**config.mk**
```make
export PLATFORM = asap7
export DESIGN_NAME = gossamer_stimulus
export DESIGN_NICKNAME = d
export VERILOG_FILES = /design/src/rtl/gossamer_stimulus.sv
export SDC_FILE = /design/constraint.sdc
export NUM_CORES = 1
export LEC_CHECK = 0
export ABC_AREA = 1
export BUFFER_PORTS_ARGS = -buffer_cell BUFx2_ASAP7_75t_R
export CAP_MARGIN = 20
export CORE_ASPECT_RATIO = 1.5
export CORE_MARGIN = 1
export CORE_UTILIZATION = 57
export CORNER = TC
export DETAILED_ROUTE_END_ITERATION = 16
export HOLD_SLACK_MARGIN = 2.0
export PLACE_DENSITY_LB_ADDON = 0.08
export SYNTH_ARGS = -nofsm -noshare
export SYNTH_HDL_FRONTEND = slang
export SYNTH_SLANG_ARGS = --single-unit
```
**constraint.sdc**
```tcl
# times in ps, capacitances in fF
create_clock -name clk -period 280 [get_ports clk]
set_clock_uncertainty 5 [all_clocks]
set_input_delay 14 -clock clk [delete_from_list [all_inputs] [get_ports clk]]
set_output_delay 14 -clock clk [all_outputs]
set_load 2 [all_outputs]
```
**src/rtl/gossamer_stimulus.sv**
```systemverilog
// Pattern driver and response checker for the guitarist bundle.
// Optional build macro GOSSAMER_LFSR_EN selects an x^4+x^3+1 LFSR pattern source instead of a counter.
module gossamer_stimulus #(
  parameter int NUM_PATTERNS = 16,
  parameter int RESP_LAT     = 1,
  parameter int CNT_W        = 8
) (
  input  logic             clk,
  input  logic             resetb,
  input  logic             start,
  input  logic             stop,
  output logic [1:0]       gossamer,
  output logic             disconnection,
  output logic             two_guitars,
  input  logic             nothing_of_note,
  output logic             busy,
  output logic             done,
  output logic [CNT_W-1:0] mismatch_count,
  output logic [7:0]       pattern_idx
);

  typedef enum logic [1:0] {IDLE, DRIVE, DRAIN, DONE} state_t;

  state_t              state_q;
  logic [3:0]          gen_q;
  logic [3:0]          gen_d;
  logic [3:0]          init_pat;
  logic [3:0]          bundle_q;
  logic [2:0]          drain_q;
  logic [7:0]          idx_q;
  logic                busy_q;
  logic                done_q;
  logic                last_pat;
  logic                exp_now;
  logic [RESP_LAT-1:0] vld_q;
  logic [RESP_LAT-1:0] exp_q;
  logic [CNT_W-1:0]    mis_q;

`ifdef GOSSAMER_LFSR_EN
  assign init_pat = 4'b0001;
  assign gen_d    = {gen_q[2:0], gen_q[3] ^ gen_q[2]};
`else
  assign init_pat = 4'd0;
  assign gen_d    = gen_q + 4'd1;
`endif

  // stop ends the run with the pattern already on the bus this cycle
  assign last_pat = (idx_q == 8'(NUM_PATTERNS - 1)) || stop;

  always_ff @(posedge clk) begin
    if (resetb) begin
      state_q  <= IDLE;
      gen_q    <= 4'd0;
      bundle_q <= 4'd0;
      drain_q  <= 3'd0;
      idx_q    <= 8'd0;
      busy_q   <= 1'b0;
      done_q   <= 1'b0;
    end else begin
      case (state_q)
        IDLE: begin
          if (start) begin
            state_q  <= DRIVE;
            gen_q    <= init_pat;
            bundle_q <= init_pat;
            idx_q    <= 8'd0;
            busy_q   <= 1'b1;
          end
        end
        DRIVE: begin
          idx_q <= idx_q + 8'd1;
          if (last_pat) begin
            state_q  <= DRAIN;
            bundle_q <= 4'd0;
            drain_q  <= 3'(RESP_LAT - 1);
          end else begin
            gen_q    <= gen_d;
            bundle_q <= gen_d;
          end
        end
        DRAIN: begin
          if (drain_q == 3'd0) begin
            state_q <= DONE;
            busy_q  <= 1'b0;
            done_q  <= 1'b1;
          end else begin
            drain_q <= drain_q - 3'd1;
          end
        end
        DONE: begin
          state_q <= IDLE;
          done_q  <= 1'b0;
        end
        default: state_q <= IDLE;
      endcase
    end
  end

  assign exp_now = (|bundle_q[3:2]) & (|bundle_q[1:0]);

  // Expected-response pipeline; valid marks cycles that carried a real pattern
  always_ff @(posedge clk) begin
    if (resetb) begin
      vld_q <= '0;
      exp_q <= '0;
    end else begin
      vld_q[0] <= (state_q == DRIVE);
      exp_q[0] <= exp_now;
      for (int i = 1; i < RESP_LAT; i++) begin
        vld_q[i] <= vld_q[i-1];
        exp_q[i] <= exp_q[i-1];
      end
    end
  end

  always_ff @(posedge clk) begin
    if (resetb) begin
      mis_q <= '0;
    end else if (state_q == IDLE && start) begin
      mis_q <= '0;
    end else if (vld_q[RESP_LAT-1] && (nothing_of_note != exp_q[RESP_LAT-1])
                 && (mis_q != '1)) begin
      mis_q <= mis_q + 1'b1;
    end
  end

  assign gossamer       = bundle_q[3:2];
  assign disconnection  = bundle_q[1];
  assign two_guitars    = bundle_q[0];
  assign busy           = busy_q;
  assign done           = done_q;
  assign mismatch_count = mis_q;
  assign pattern_idx    = idx_q;

endmodule

```
# Yosys cells after proc, flatten, opt, wreduce, memory -nomap -nowiden
# Index checks and enable logic that the tools add are counted.
dict set report classes {
  reduce_logical 19
  n_shift 0
  order_cmp 0
  n_mux 19
  addsub 4
  bitwise 1
  n_div 0
  multipliers 0
  eq_ne 11
}
# op n
set ops {}
lappend ops {{8-bit by 1-bit adder with 8-bit output (second input constant)} 2}
lappend ops {{4-bit case mux with 2 select lines} 2}
lappend ops {{8-bit case mux with 2 select lines} 1}
lappend ops {{4-bit 2-to-1 mux} 3}
lappend ops {{3-bit AND reduction} 4}
lappend ops {{2-bit != test (second input constant)} 5}
lappend ops {{8-bit by 4-bit == test with 1-bit output (second input constant)} 1}
lappend ops {{8-bit 2-to-1 mux} 1}
lappend ops {{8-bit != test (second input constant)} 1}
lappend ops {{2-bit case mux with 4 select lines} 1}
lappend ops {{2-bit nonzero test} 4}
lappend ops {{2-bit 2-to-1 mux} 3}
lappend ops {{3-bit 2-to-1 mux} 2}
lappend ops {{3-bit case mux with 2 select lines} 1}
lappend ops {{2-bit OR reduction} 3}
lappend ops {{4-bit by 1-bit adder with 4-bit output (second input constant)} 1}
lappend ops {{2-bit == test (second input constant)} 2}
lappend ops {{1-bit case mux with 2 select lines} 2}
lappend ops {{2-bit AND reduction} 2}
lappend ops {{1-bit logical AND} 3}
lappend ops {{3-bit logical NOT} 1}
lappend ops {{1-bit 2-to-1 mux} 3}
lappend ops {{3-bit by 1-bit subtractor with 3-bit output (second input constant)} 1}
lappend ops {{2-bit by 1-bit == test with 1-bit output (second input constant)} 1}
lappend ops {{4 further kinds} 4}
dict set report word_totals {
  latch_bits 0
  out_inout_bits 22
  in_bits 5
  ramBits 0
  wordCells 64
  mem_count 0
  ff_bits 33
  mem_bits_ro 0
}

# Logic depth before layout (Yosys ltp)
# Gate-level depths: netlist (run 1).
dict set report depth {
  ltp_word 4
  depth_mapped 7
  mapped_depth_nobuf 7
}

# Worst setup path before layout (run 1)
# No wires, ideal clock.
dict set report synth_timing {
  path_kind {register to register}
  from {register mis_q[0] (netlist: mismatch_count[0])}
  to {register mis_q[0] (netlist: mismatch_count[0])}
  period_less_slack_ps 233.7
  setup_ps 20.3
  arrival_ps 208.4
  n_path_buf 0
  path_stages_with_launch 7
  setup_slack_ps 46.3
  required_ps 254.7
  path_cell_list {DFFHQNx1 > NOR2x2 > NAND2x2 > NOR2x2 > AOI21x1 > XOR2x2 > NOR2x2}
}
dict set report synth_via {
  elab_chain_len 2
  elab_cells_between_ends 3
  classes_between {add/sub: 1; eq/ne: 1; reduce/logical: 1}
}
# item line_no
set synth_lines {}
lappend synth_lines {{start: declaration} 37} ;# logic [CNT_W-1:0] mis_q;
lappend synth_lines {{start signal: assignment} 123} ;# mis_q <= mis_q + 1'b1;
lappend synth_lines {{branches (longest 2 deep; another with 8-bit by 1-bit adder with 8-bit output)} -}
# Several ways; the timed one is not identified.
# A chain may end at the register's enable or synchronous reset.

# Worst setup path in the final report (run 1)
dict set report layout_timing {
  from {register mis_q[0] (netlist: mismatch_count[0])}
  to {register mis_q[1] (netlist: mismatch_count[1])}
}
# The elaborated chain is that of the path after synthesis.

==> results by group, run 1 <==
Status
  • Status: complete, no violations

Worst setup path
  • Worst Path Class, Setup: flip-flop to flip-flop
  • R2r setup slk: roughly 35 ps
  • CP max FO: 6
  • WP data arrival: 286 ps
  • Setup crit start kind: flip-flop
  • CP peak stage delay: 76 ps
  • Critical Path Sink Type: flip-flop
  • Critical-path top delay cell: DFFHQNx1
  • CP Cell Sequence: NOR2x2 -> NAND2x2 -> NOR2x2 -> AOI21x1 -> INVx2 -> NAND2x1 -> AOI21x1
  • Worst path required time: roughly 320 ps

Synth
  • Post-synthesis cell area: 27.06 sq um
  • Area contributors post-synth: DFFHQNx1 (36%), NAND2x1 (10%), AOI21x1 (9.9%)
  • Area share of the largest cell type after synthesis: 35.56%
  • Average size of a mapped cell: 0.1213 sq um
  • Ys Warns: 1
  • Ys async rst share: 0%
  • Unique masters post-synth: 24
  • Most numerous cell in the Yosys netlist: INVx1
  • Number of synthesized register bits: 33
  • Top_reg_cell synth: DFFHQNx1
  • Gate count after technology mapping: 223
  • Syn Nets: 228
  • Leading cell types by count after synthesis: INVx1 (34), DFFHQNx1 (33), NAND2x1 (32), AOI21x1 (23), NOR2x1 (19)
  • Sequential cell area fraction in the yosys report: 35.56%
  • Synth area leader: DFFHQNx1

GRT
  • Pin count of the biggest net entering global routing: 15
  • GRT Util Overall: 6.772%
  • Congestion Overflow GR: 0
  • Vias in the first global route: ~1,700
  • First-pass GRT wire length: approximately 710 microns

Cells and area
  • Share of cells above drive strength 1: 31.78%
  • Nets: 262
  • Area Overhead vs Synth: 15.90%
  • Fin cells: 318
  • Cell area after layout: 31.36 sq um
  • Ant diodes: 0
  • Core Util, Final: 69.61%

Placement
  • Dpl hpwl: ~330 microns
  • Port Buffer Count: 26
  • Placed Area: 30.71 sq um
  • Inst Count DP: 309
  • GP Congestion: just under 0.5

Power and ir drop
  • Psw: 0.1160 mW
  • Part of the power in combinational logic: around 29%
  • Clock power share: 22.0%
  • PwrDens: 10,740 mW/mm^2
  • Max VDD drop: 0.004923 V
  • Cell-internal power: roughly 0.22 mW
  • P_leak: 27.20 nW
  • Flop pwr share: 49.2%
  • Sw Share: between 30% and 40%

STA
  • Final setup fails: 0
  • Slew Viols, Final: 0
  • Setup TNS: 0 ps
  • Fmax: 4074 MHz
  • Crit share post-route: 87.67%
  • Final Hold Viols: 0
  • Period minus WS final: 245.5 ps
  • Slew of the pin with the lowest slew margin: approximately 88 ps
  • RSZ-0062 raised after global routing: false
  • Max-slew headroom: 72.52%

CTS
  • # resized after CTS: 0
  • CTS tree: built
  • Clock buffer count from CTS: 5
  • Clock transition at path regs: 29 ps
  • Root Driver: BUFx2
  • # clock sinks: 33
  • Worst-Skew Late Latency: 52 ps
  • Setup bufs post-CTS: 0
  • Max Buffers Root-to-Sink: 2
  • H-tree levels: 2

Detailed routing
  • Antenna Nets Post-Route: 0
  • Routed WL: 405 microns
  • Via count: 1,791
  • DR WL/cell: around 1.3 microns
  • DR vias/cell: around 5.6
  • 1st-iter DRT viols: 9
  • DRT Pass-1 Iters: 2
  • Number of remaining DRC errors: 0

Flow run
  • Max-cap violations: 0

Hold path
  • Worst hold path class: input port to flip-flop

Floorplanning
  • Die Wd: 7.625 microns
  • Core box area: 45.05 sq um
  • Ports: 27
  • Starting Density: 60.06%
  • Row count: 30
  • Die height: 10.44 microns
  • Die area: 79.59 sq um
[worst paths after layout]
check	from	to	cells after the start
max	mismatch_count[0]$_SDFFE_PP0P_	mismatch_count[1]$_SDFFE_PP0P_	7
min	stop	state_q[0]$_SDFFE_PP0P_	4
max reg2reg	mismatch_count[0]$_SDFFE_PP0P_	mismatch_count[1]$_SDFFE_PP0P_	7
min reg2reg	bundle_q[2]$_SDFFE_PP0P_	exp_q$_SDFF_PP0_	1
[flip-flops by register name, indices dropped and copies added (netlist names)]
register,flops
state_q,2
mismatch_count,8
vld_q,1
gen_q,4
bundle_q,4
pattern_idx,8
busy,1
exp_q,1
drain_q,3
done,1
[cell families (layout without fill, tap and decap cells)]
kind of cell,after synthesis,count (layout),synth area share (%)
compound gates,53,53,21.61
xor+xnor,5,5,2.963
buf+inv,44,79,8.028
flops,33,33,35.56
simple gates,88,88,31.84
[metrics by stage]
stage | hold slack [ps] | total power [mW] | setup WS [ps]
after detailed placement | 55.29 | 0.2695 | 34.06
final | 9.162 | 0.3368 | 34.51
after global routing | 7.767 | 0.3486 | 20.58
after CTS | 7.745 | 0.3394 | 32.21
after global placement | 55.09 | 0.2690 | 33.91
after floorplan | 30.07 | 0.2547 | 46.35
[worst max-delay path: cells and delay by family, from the launching register on]
family,cells,cell delay (ps)
buf+inv,1,26
simple gates,4,84
flops,1,76
compound gates,2,48
[cell usage in the layout, fill, tap and decap left out]
master	netlist	routed
INVx3	1	1
BUFx3	0	3
AOI21x1	23	23
OAI21x1	8	8
AND3x1	5	5
INVx2	6	6
OA211x2	2	2
AOI221x1	1	1
OR4x1	1	1
INVx1	34	34
NOR2x1	19	19
NAND2x2	3	3
XOR2x2	5	5
OA21x2	9	9
OR3x1	4	4
BUFx2	2	35
AO21x1	10	10
NOR3x1	2	2
OR2x2	1	1
NAND3x1	4	4
NOR2x2	5	5
NAND2x1	32	32
DFFHQNx1	33	33
AND2x2	12	12
[power groups by stage]
| stage | Combinational (mW) | Sequential, mW | Clock, mW |
|---|---|---|---|
| finish | 0.0972 | 0.166 | 0.0740 |
| global route | 0.103 | 0.166 | 0.0795 |
| CTS | 0.0981 | 0.166 | 0.0756 |
| detailed placement | 0.0976 | 0.172 | 0 |
| global placement | 0.0971 | 0.172 | 0 |
| floorplan | 0.0838 | 0.171 | 0 |
[timing repair]
item                                   in CTS  in global routing
endpoints found under the hold margin      14                  0
setup endpoints to repair                   0                  0
hold buffers                                1                  0
[routing by layer]
metal | wire [microns] | up-vias | global-route usage (%)
M6 | 0 | 0 | 0
M7 | 0 | - | 0
M1 | - | 766 | -
M2 | 157 | 943 | 13.96
M4 | 26 | 19 | 2.336
M5 | 13 | 0 | 2.397
M3 | 207 | 63 | 14.14
[area by class of cell]
type	instances	area, sq um
multi-input cells	146	15.27
well taps	60	1.750
inverters	41	1.910
flip-flops and latches	33	9.623
repair buffers	30	2.231
fillers	275	13.69
clock buffers	8	0.5832
Note: power is estimated with default switching activity, not from simulation.
==> inputs of run 2 (changes only) <==
- CAP_MARGIN: 20 -> default
- CORE_UTILIZATION: 57 -> 50
==> results by group, run 2 (synthesis gave the netlist of run 1 again) <==
Floorplanning
  • Ports: 27
  • Core box area: 52.93 sq um
  • Die area: 88.14 sq um
  • Starting Density: just over 50%
  • Die Wd: 8.006 microns
  • Row count: 33
  • Die height: 11.01 microns

CTS
  • Setup bufs post-CTS: 0
  • Root Driver: BUFx2
  • H-tree levels: 2
  • Worst-Skew Late Latency: between 50 and 60 ps
  • Clock buffer count from CTS: 5
  • Max Buffers Root-to-Sink: 2
  • Clock transition at path regs: 32 ps
  • # clock sinks: 33
  • CTS tree: built

Detailed routing
  • Routed WL: 417 microns
  • M3 WL post-DR: 214 microns
  • Number of remaining DRC errors: 0
  • DR WL/cell: approximately 1.3 microns
  • Routed length on M4: between 15 and 20 microns
  • 1st-iter DRT viols: 33
  • DR vias/cell: 5.472
  • M2 wire length: ~170 microns
  • Via count: 1,773
  • Antenna Nets Post-Route: 0
  • DRT Pass-1 Iters: 2

Cells and area
  • Area Overhead vs Synth: 17.51%
  • Nets: 262
  • Register cell area after layout: 9.623 sq um
  • Share of cells above drive strength 1: 31.78%
  • Multi-input combinational cell area: 15.27 sq um
  • Ant diodes: 0
  • Core Util, Final: 60.08%
  • Fill count: roughly 320
  • Most frequent cells in the layout: INVx1 (34), DFFHQNx1 (33), BUFx2 (33)
  • Most common cell after layout, fill and taps aside: INVx1

Power and ir drop
  • Part of the power in combinational logic: 26.9%
  • P_leak: 27.66 nW
  • Sw Share: between 30% and 40%
  • Flop pwr share: 45.8%
  • Clock power share: a little over a quarter
  • Max VDD drop: 0.002753 V
  • Cell-internal power: ~0.24 mW
  • Psw: 0.1181 mW
  • PwrDens: around 11,000 mW/mm^2

STA
  • Final Hold Viols: 0
  • Slew Viols, Final: 0
  • Period minus WS final: 251.6 ps
  • Fmax: 3975 MHz
  • Final setup fails: 0
  • RSZ-0062 raised after global routing: false
  • Slew of the pin with the lowest slew margin: 86.82 ps
  • Setup TNS: 0 ps
  • Max-slew headroom: 72.87%
  • Final Worst Setup Slack: 28.43 ps
  • Crit share post-route: 89.85%

Worst setup path
  • Worst Path Class, Setup: flip-flop to flip-flop
  • Crit. Startpoint: state_q[0]$_SDFFE_PP0P_
  • Critical R2R Capture: gen_q[0]$_SDFFE_PP0P_
  • CP peak stage delay: 73 ps
  • Worst path required time: slightly above 300 ps
  • Critical Path Sink Type: flip-flop
  • CP Cell Sequence: INVx2 -> NAND2x1 -> INVx2 -> AOI21x1 -> NAND2x1 -> AOI21x1
  • CP max FO: 7
  • WP data arrival: 283 ps
  • R2R depth: 6
  • Setup crit start kind: flip-flop
  • Critical-path top delay cell: DFFHQNx1
  • Worst Setup EP: gen_q[0]$_SDFFE_PP0P_
  • Worst R2R Start: state_q[0]$_SDFFE_PP0P_
  • R2r setup slk: 28 ps

GRT
  • Pin count of the biggest net entering global routing: 15
  • GRT Util Overall: 6.436%
  • First-pass GRT wire length: 735 microns
  • Vias in the first global route: 1,722
  • Congestion Overflow GR: 0

Hold path
  • Worst hold path class: input port to flip-flop

Placement
  • GP Congestion: 0.4914
  • Place WS: 31.54 ps
  • Port Buffer Count: 26
  • Dpl hpwl: 334.4 microns

Status
  • Status: complete, no violations

Flow run
  • Max-cap violations: 0
run 2: power by group through the flow:
| stage | Clock (mW) | Sequential [mW] | Combinational [mW] |
|---|---|---|---|
| global route | 0.104 | 0.167 | 0.103 |
| floorplan | 0 | 0.171 | 0.0838 |
| finish | 0.0988 | 0.166 | 0.0973 |
| detailed placement | 0 | 0.172 | 0.0980 |
| global placement | 0 | 0.172 | 0.0977 |
| CTS | 0.100 | 0.166 | 0.0984 |
run 2: area by class of cell:
class	instances	area share [%]
multi-input combinational	146	48.01
sequential	33	30.26
timing repair buffer	30	7.015
tap	66	6.052
inverter	41	6.006
clock buffer	8	2.659
run 2: worst min path at each step:
stage                                   from                          end  slack, ps  depth (start not counted)
floorplan                             resetb     bundle_q[0]$_SDFFE_PP0P_         30                          2
global placement    bundle_q[2]$_SDFFE_PP0P_             exp_q$_SDFF_PP0_         53                          1
detailed placement  bundle_q[3]$_SDFFE_PP0P_             exp_q$_SDFF_PP0_         54                          1
CTS                                     stop      state_q[0]$_SDFFE_PP0P_          9                          4
global route                          resetb  pattern_idx[7]$_SDFFE_PP0P_          9                          5
finish                                resetb  pattern_idx[7]$_SDFFE_PP0P_          9                          5
run 2: routing by layer:
layer	part of all wire, %	GRT usage, %	up-vias
M3	51	13.61	55
M5	3.8	2.495	0
M6	0	0	0
M4	4.1	1.842	22
M1	-	-	766
M7	0	0	-
M2	41	13.29	930
run 2: critical path: cells and delay by family, from the launching register on:
family,cells,cell delay [ps]
buf+inv,2,56
simple gates,2,55
flops,1,73
compound gates,2,47
run 2: stage by stage:
stage / hold WS [ps] / cells / cell area (sq um) / total power, mW
after global placement: 53.28 / 315 / 30.88 / 0.2699
after CTS: 8.555 / 324 / 31.80 / 0.3643
after floorplan: 30.07 / 223 / 27.06 / 0.2547
after global routing: 8.971 / 324 / 31.80 / 0.3746
after detailed placement: 53.85 / 315 / 30.88 / 0.2701
final: 9.134 / 324 / 31.80 / 0.3618
run 2: what timing repair did:
item,CTS,global route
endpoints found under the setup margin,0,0
resized for setup,0,0
hold buffers,1,0
endpoints found under the hold margin,12,0
==> inputs of run 3 (changes only) <==
- BUFFER_PORTS_ARGS: -buffer_cell BUFx2_ASAP7_75t_R -> -buffer_cell BUFx4_ASAP7_75t_R
- GPL_ROUTABILITY_DRIVEN: default -> 0
==> results by group, run 3 (synthesis gave the netlist of run 1 again) <==
GRT
  • Vias in the first global route: 1,775
  • First-pass GRT wire length: 751 microns
  • Pin count of the biggest net entering global routing: 11
  • Congestion Overflow GR: 0
  • GRT Util Overall: 6.604%

Worst setup path
  • CP peak stage delay: 73 ps
  • Setup crit start kind: flip-flop
  • CP Cell Sequence: INVx2 -> NAND2x1 -> INVx2 -> AOI21x1 -> NAND2x1 -> AOI21x1
  • Crit. Startpoint: state_q[0]$_SDFFE_PP0P_
  • Worst R2R Start: state_q[0]$_SDFFE_PP0P_
  • R2R depth: 6
  • Worst path required time: 313 ps
  • WP data arrival: ~290 ps
  • Critical R2R Capture: gen_q[0]$_SDFFE_PP0P_
  • Critical-path top delay cell: DFFHQNx1
  • Critical Path Sink Type: flip-flop
  • CP max FO: 7
  • R2r setup slk: 28 ps
  • Worst Path Class, Setup: flip-flop to flip-flop

Power and ir drop
  • P_leak: around 30 nW
  • PwrDens: between 10,000 and 15,000 mW/mm^2
  • Final total power: 0.3594 mW
  • Max VDD drop: about 0.0021 V

CTS
  • Max Buffers Root-to-Sink: 2
  • Clock transition at path regs: 32 ps
  • CTS tree: built
  • Worst-Skew Late Latency: between 50 and 60 ps
  • Root Driver: BUFx2
  • Clock buffer count from CTS: 5
  • # clock sinks: 33
  • H-tree levels: 2

Cells and area
  • Nets: 263
  • Fin cells: between 300 and 400
  • Ant diodes: 0
  • Core Util, Final: 61.54%
  • Cell area after layout: 32.57 sq um
  • Most frequent cells in the layout: INVx1 (34), DFFHQNx1 (33), NAND2x1 (32)
  • Area Overhead vs Synth: 20.37%
  • Share of cells above drive strength 1: approximately a third
  • Most common cell after layout, fill and taps aside: INVx1
  • Fill count: 317

Detailed routing
  • DR WL/cell: 1.326 microns
  • M3 WL post-DR: approximately 230 microns
  • Routed WL: 431 microns
  • Via count: about 1,800
  • Antenna Nets Post-Route: 0
  • Routed length on M4: 16 microns
  • Number of remaining DRC errors: 0
  • M2 wire length: ~170 microns
  • 1st-iter DRT viols: 17
  • DR vias/cell: approximately 5.5
  • DRT Pass-1 Iters: 3

Hold path
  • Hold Path End: gen_q[0]$_SDFFE_PP0P_
  • Hold depth: 4
  • Worst hold path class: input port to flip-flop
  • Worst Hold Launch: resetb

Floorplanning
  • Starting Density: around half
  • Core box area: 52.93 sq um
  • Row count: 33
  • Die height: ~11 microns
  • Ports: 27
  • Die Wd: 8.006 microns
  • Die area: 88.14 sq um

Flow run
  • Max-cap violations: 0

STA
  • Final setup fails: 0
  • Slew Viols, Final: 0
  • Setup TNS: 0 ps
  • Max-slew headroom: 72.05%
  • Slew of the pin with the lowest slew margin: 89.43 ps
  • RSZ-0062 raised after global routing: false
  • Crit share post-route: 90.09%
  • Period minus WS final: 252.2 ps
  • Fmax: slightly below 4000 MHz
  • Final Hold Viols: 0

Placement
  • Placed Area: 31.55 sq um
  • Port Buffer Count: 26
  • Inst Count DP: 314
  • Dpl hpwl: 336.3 microns

Status
  • Status: complete, no violations
run 3: cell count changes in the layout (fill, tap and decap cells not counted):
cell,previous run,this run
BUFx4,0,26
BUFx2,33,8
BUFx4f,0,2
BUFx10,2,1
BUFx3,3,2
run 3: worst max-delay path by stage:
stage                                                 to  slack, ps  cells after the start
after floorplan           mismatch_count[0]$_SDFFE_PP0P_         46                      6
after global placement    mismatch_count[0]$_SDFFE_PP0P_         32                      6
after detailed placement           gen_q[0]$_SDFFE_PP0P_         30                      6
after CTS                          gen_q[0]$_SDFFE_PP0P_         26                      6
after global routing               gen_q[0]$_SDFFE_PP0P_         13                      6
final                              gen_q[0]$_SDFFE_PP0P_         28                      6
run 3: final cells by class:
type / count / area, sq um / share of cell area, %
tap: 66 / 1.925 / 5.909
timing repair buffer: 31 / 3.047 / 9.355
inverter: 41 / 1.910 / 5.864
clock buffer: 8 / 0.8019 / 2.462
sequential: 33 / 9.623 / 29.54
multi-input combinational: 146 / 15.27 / 46.87
run 3: what timing repair did:
item	in CTS	in global routing
resized for setup	0	0
hold buffers	3	0
setup buffers	0	0
endpoints found under the hold margin	14	0
run 3: metrics by stage:
step | worst slack (ps) | hold WS, ps
floorplan | 46.35 | 30.07
global placement | 32.43 | 46.78
detailed placement | 29.68 | 46.79
CTS | 25.92 | 8.828
global route | 12.76 | 8.274
finish | 27.76 | 9.208
run 3: metal layers:
layer,share of wire [%],track usage [%]
M2,39,12.85
M3,54,14.60
M4,3.7,1.842
M5,3.5,2.639
M6,0,0
M7,0,0
run 3: critical path, delay by kind of cell (launching register included):
family                 cells  cell delay [ps]
AND/OR/NAND/NOR            2               55
buffers and inverters      2               55
flip-flops                 1               73
AO/OA/AOI/OAI              2               48
run 3: power by group:
group,internal (mW),switching (mW)
Sequential,0.155,0.0108
Combinational,0.0402,0.0602
Clock,0.0460,0.0474
Total,0.241,0.118
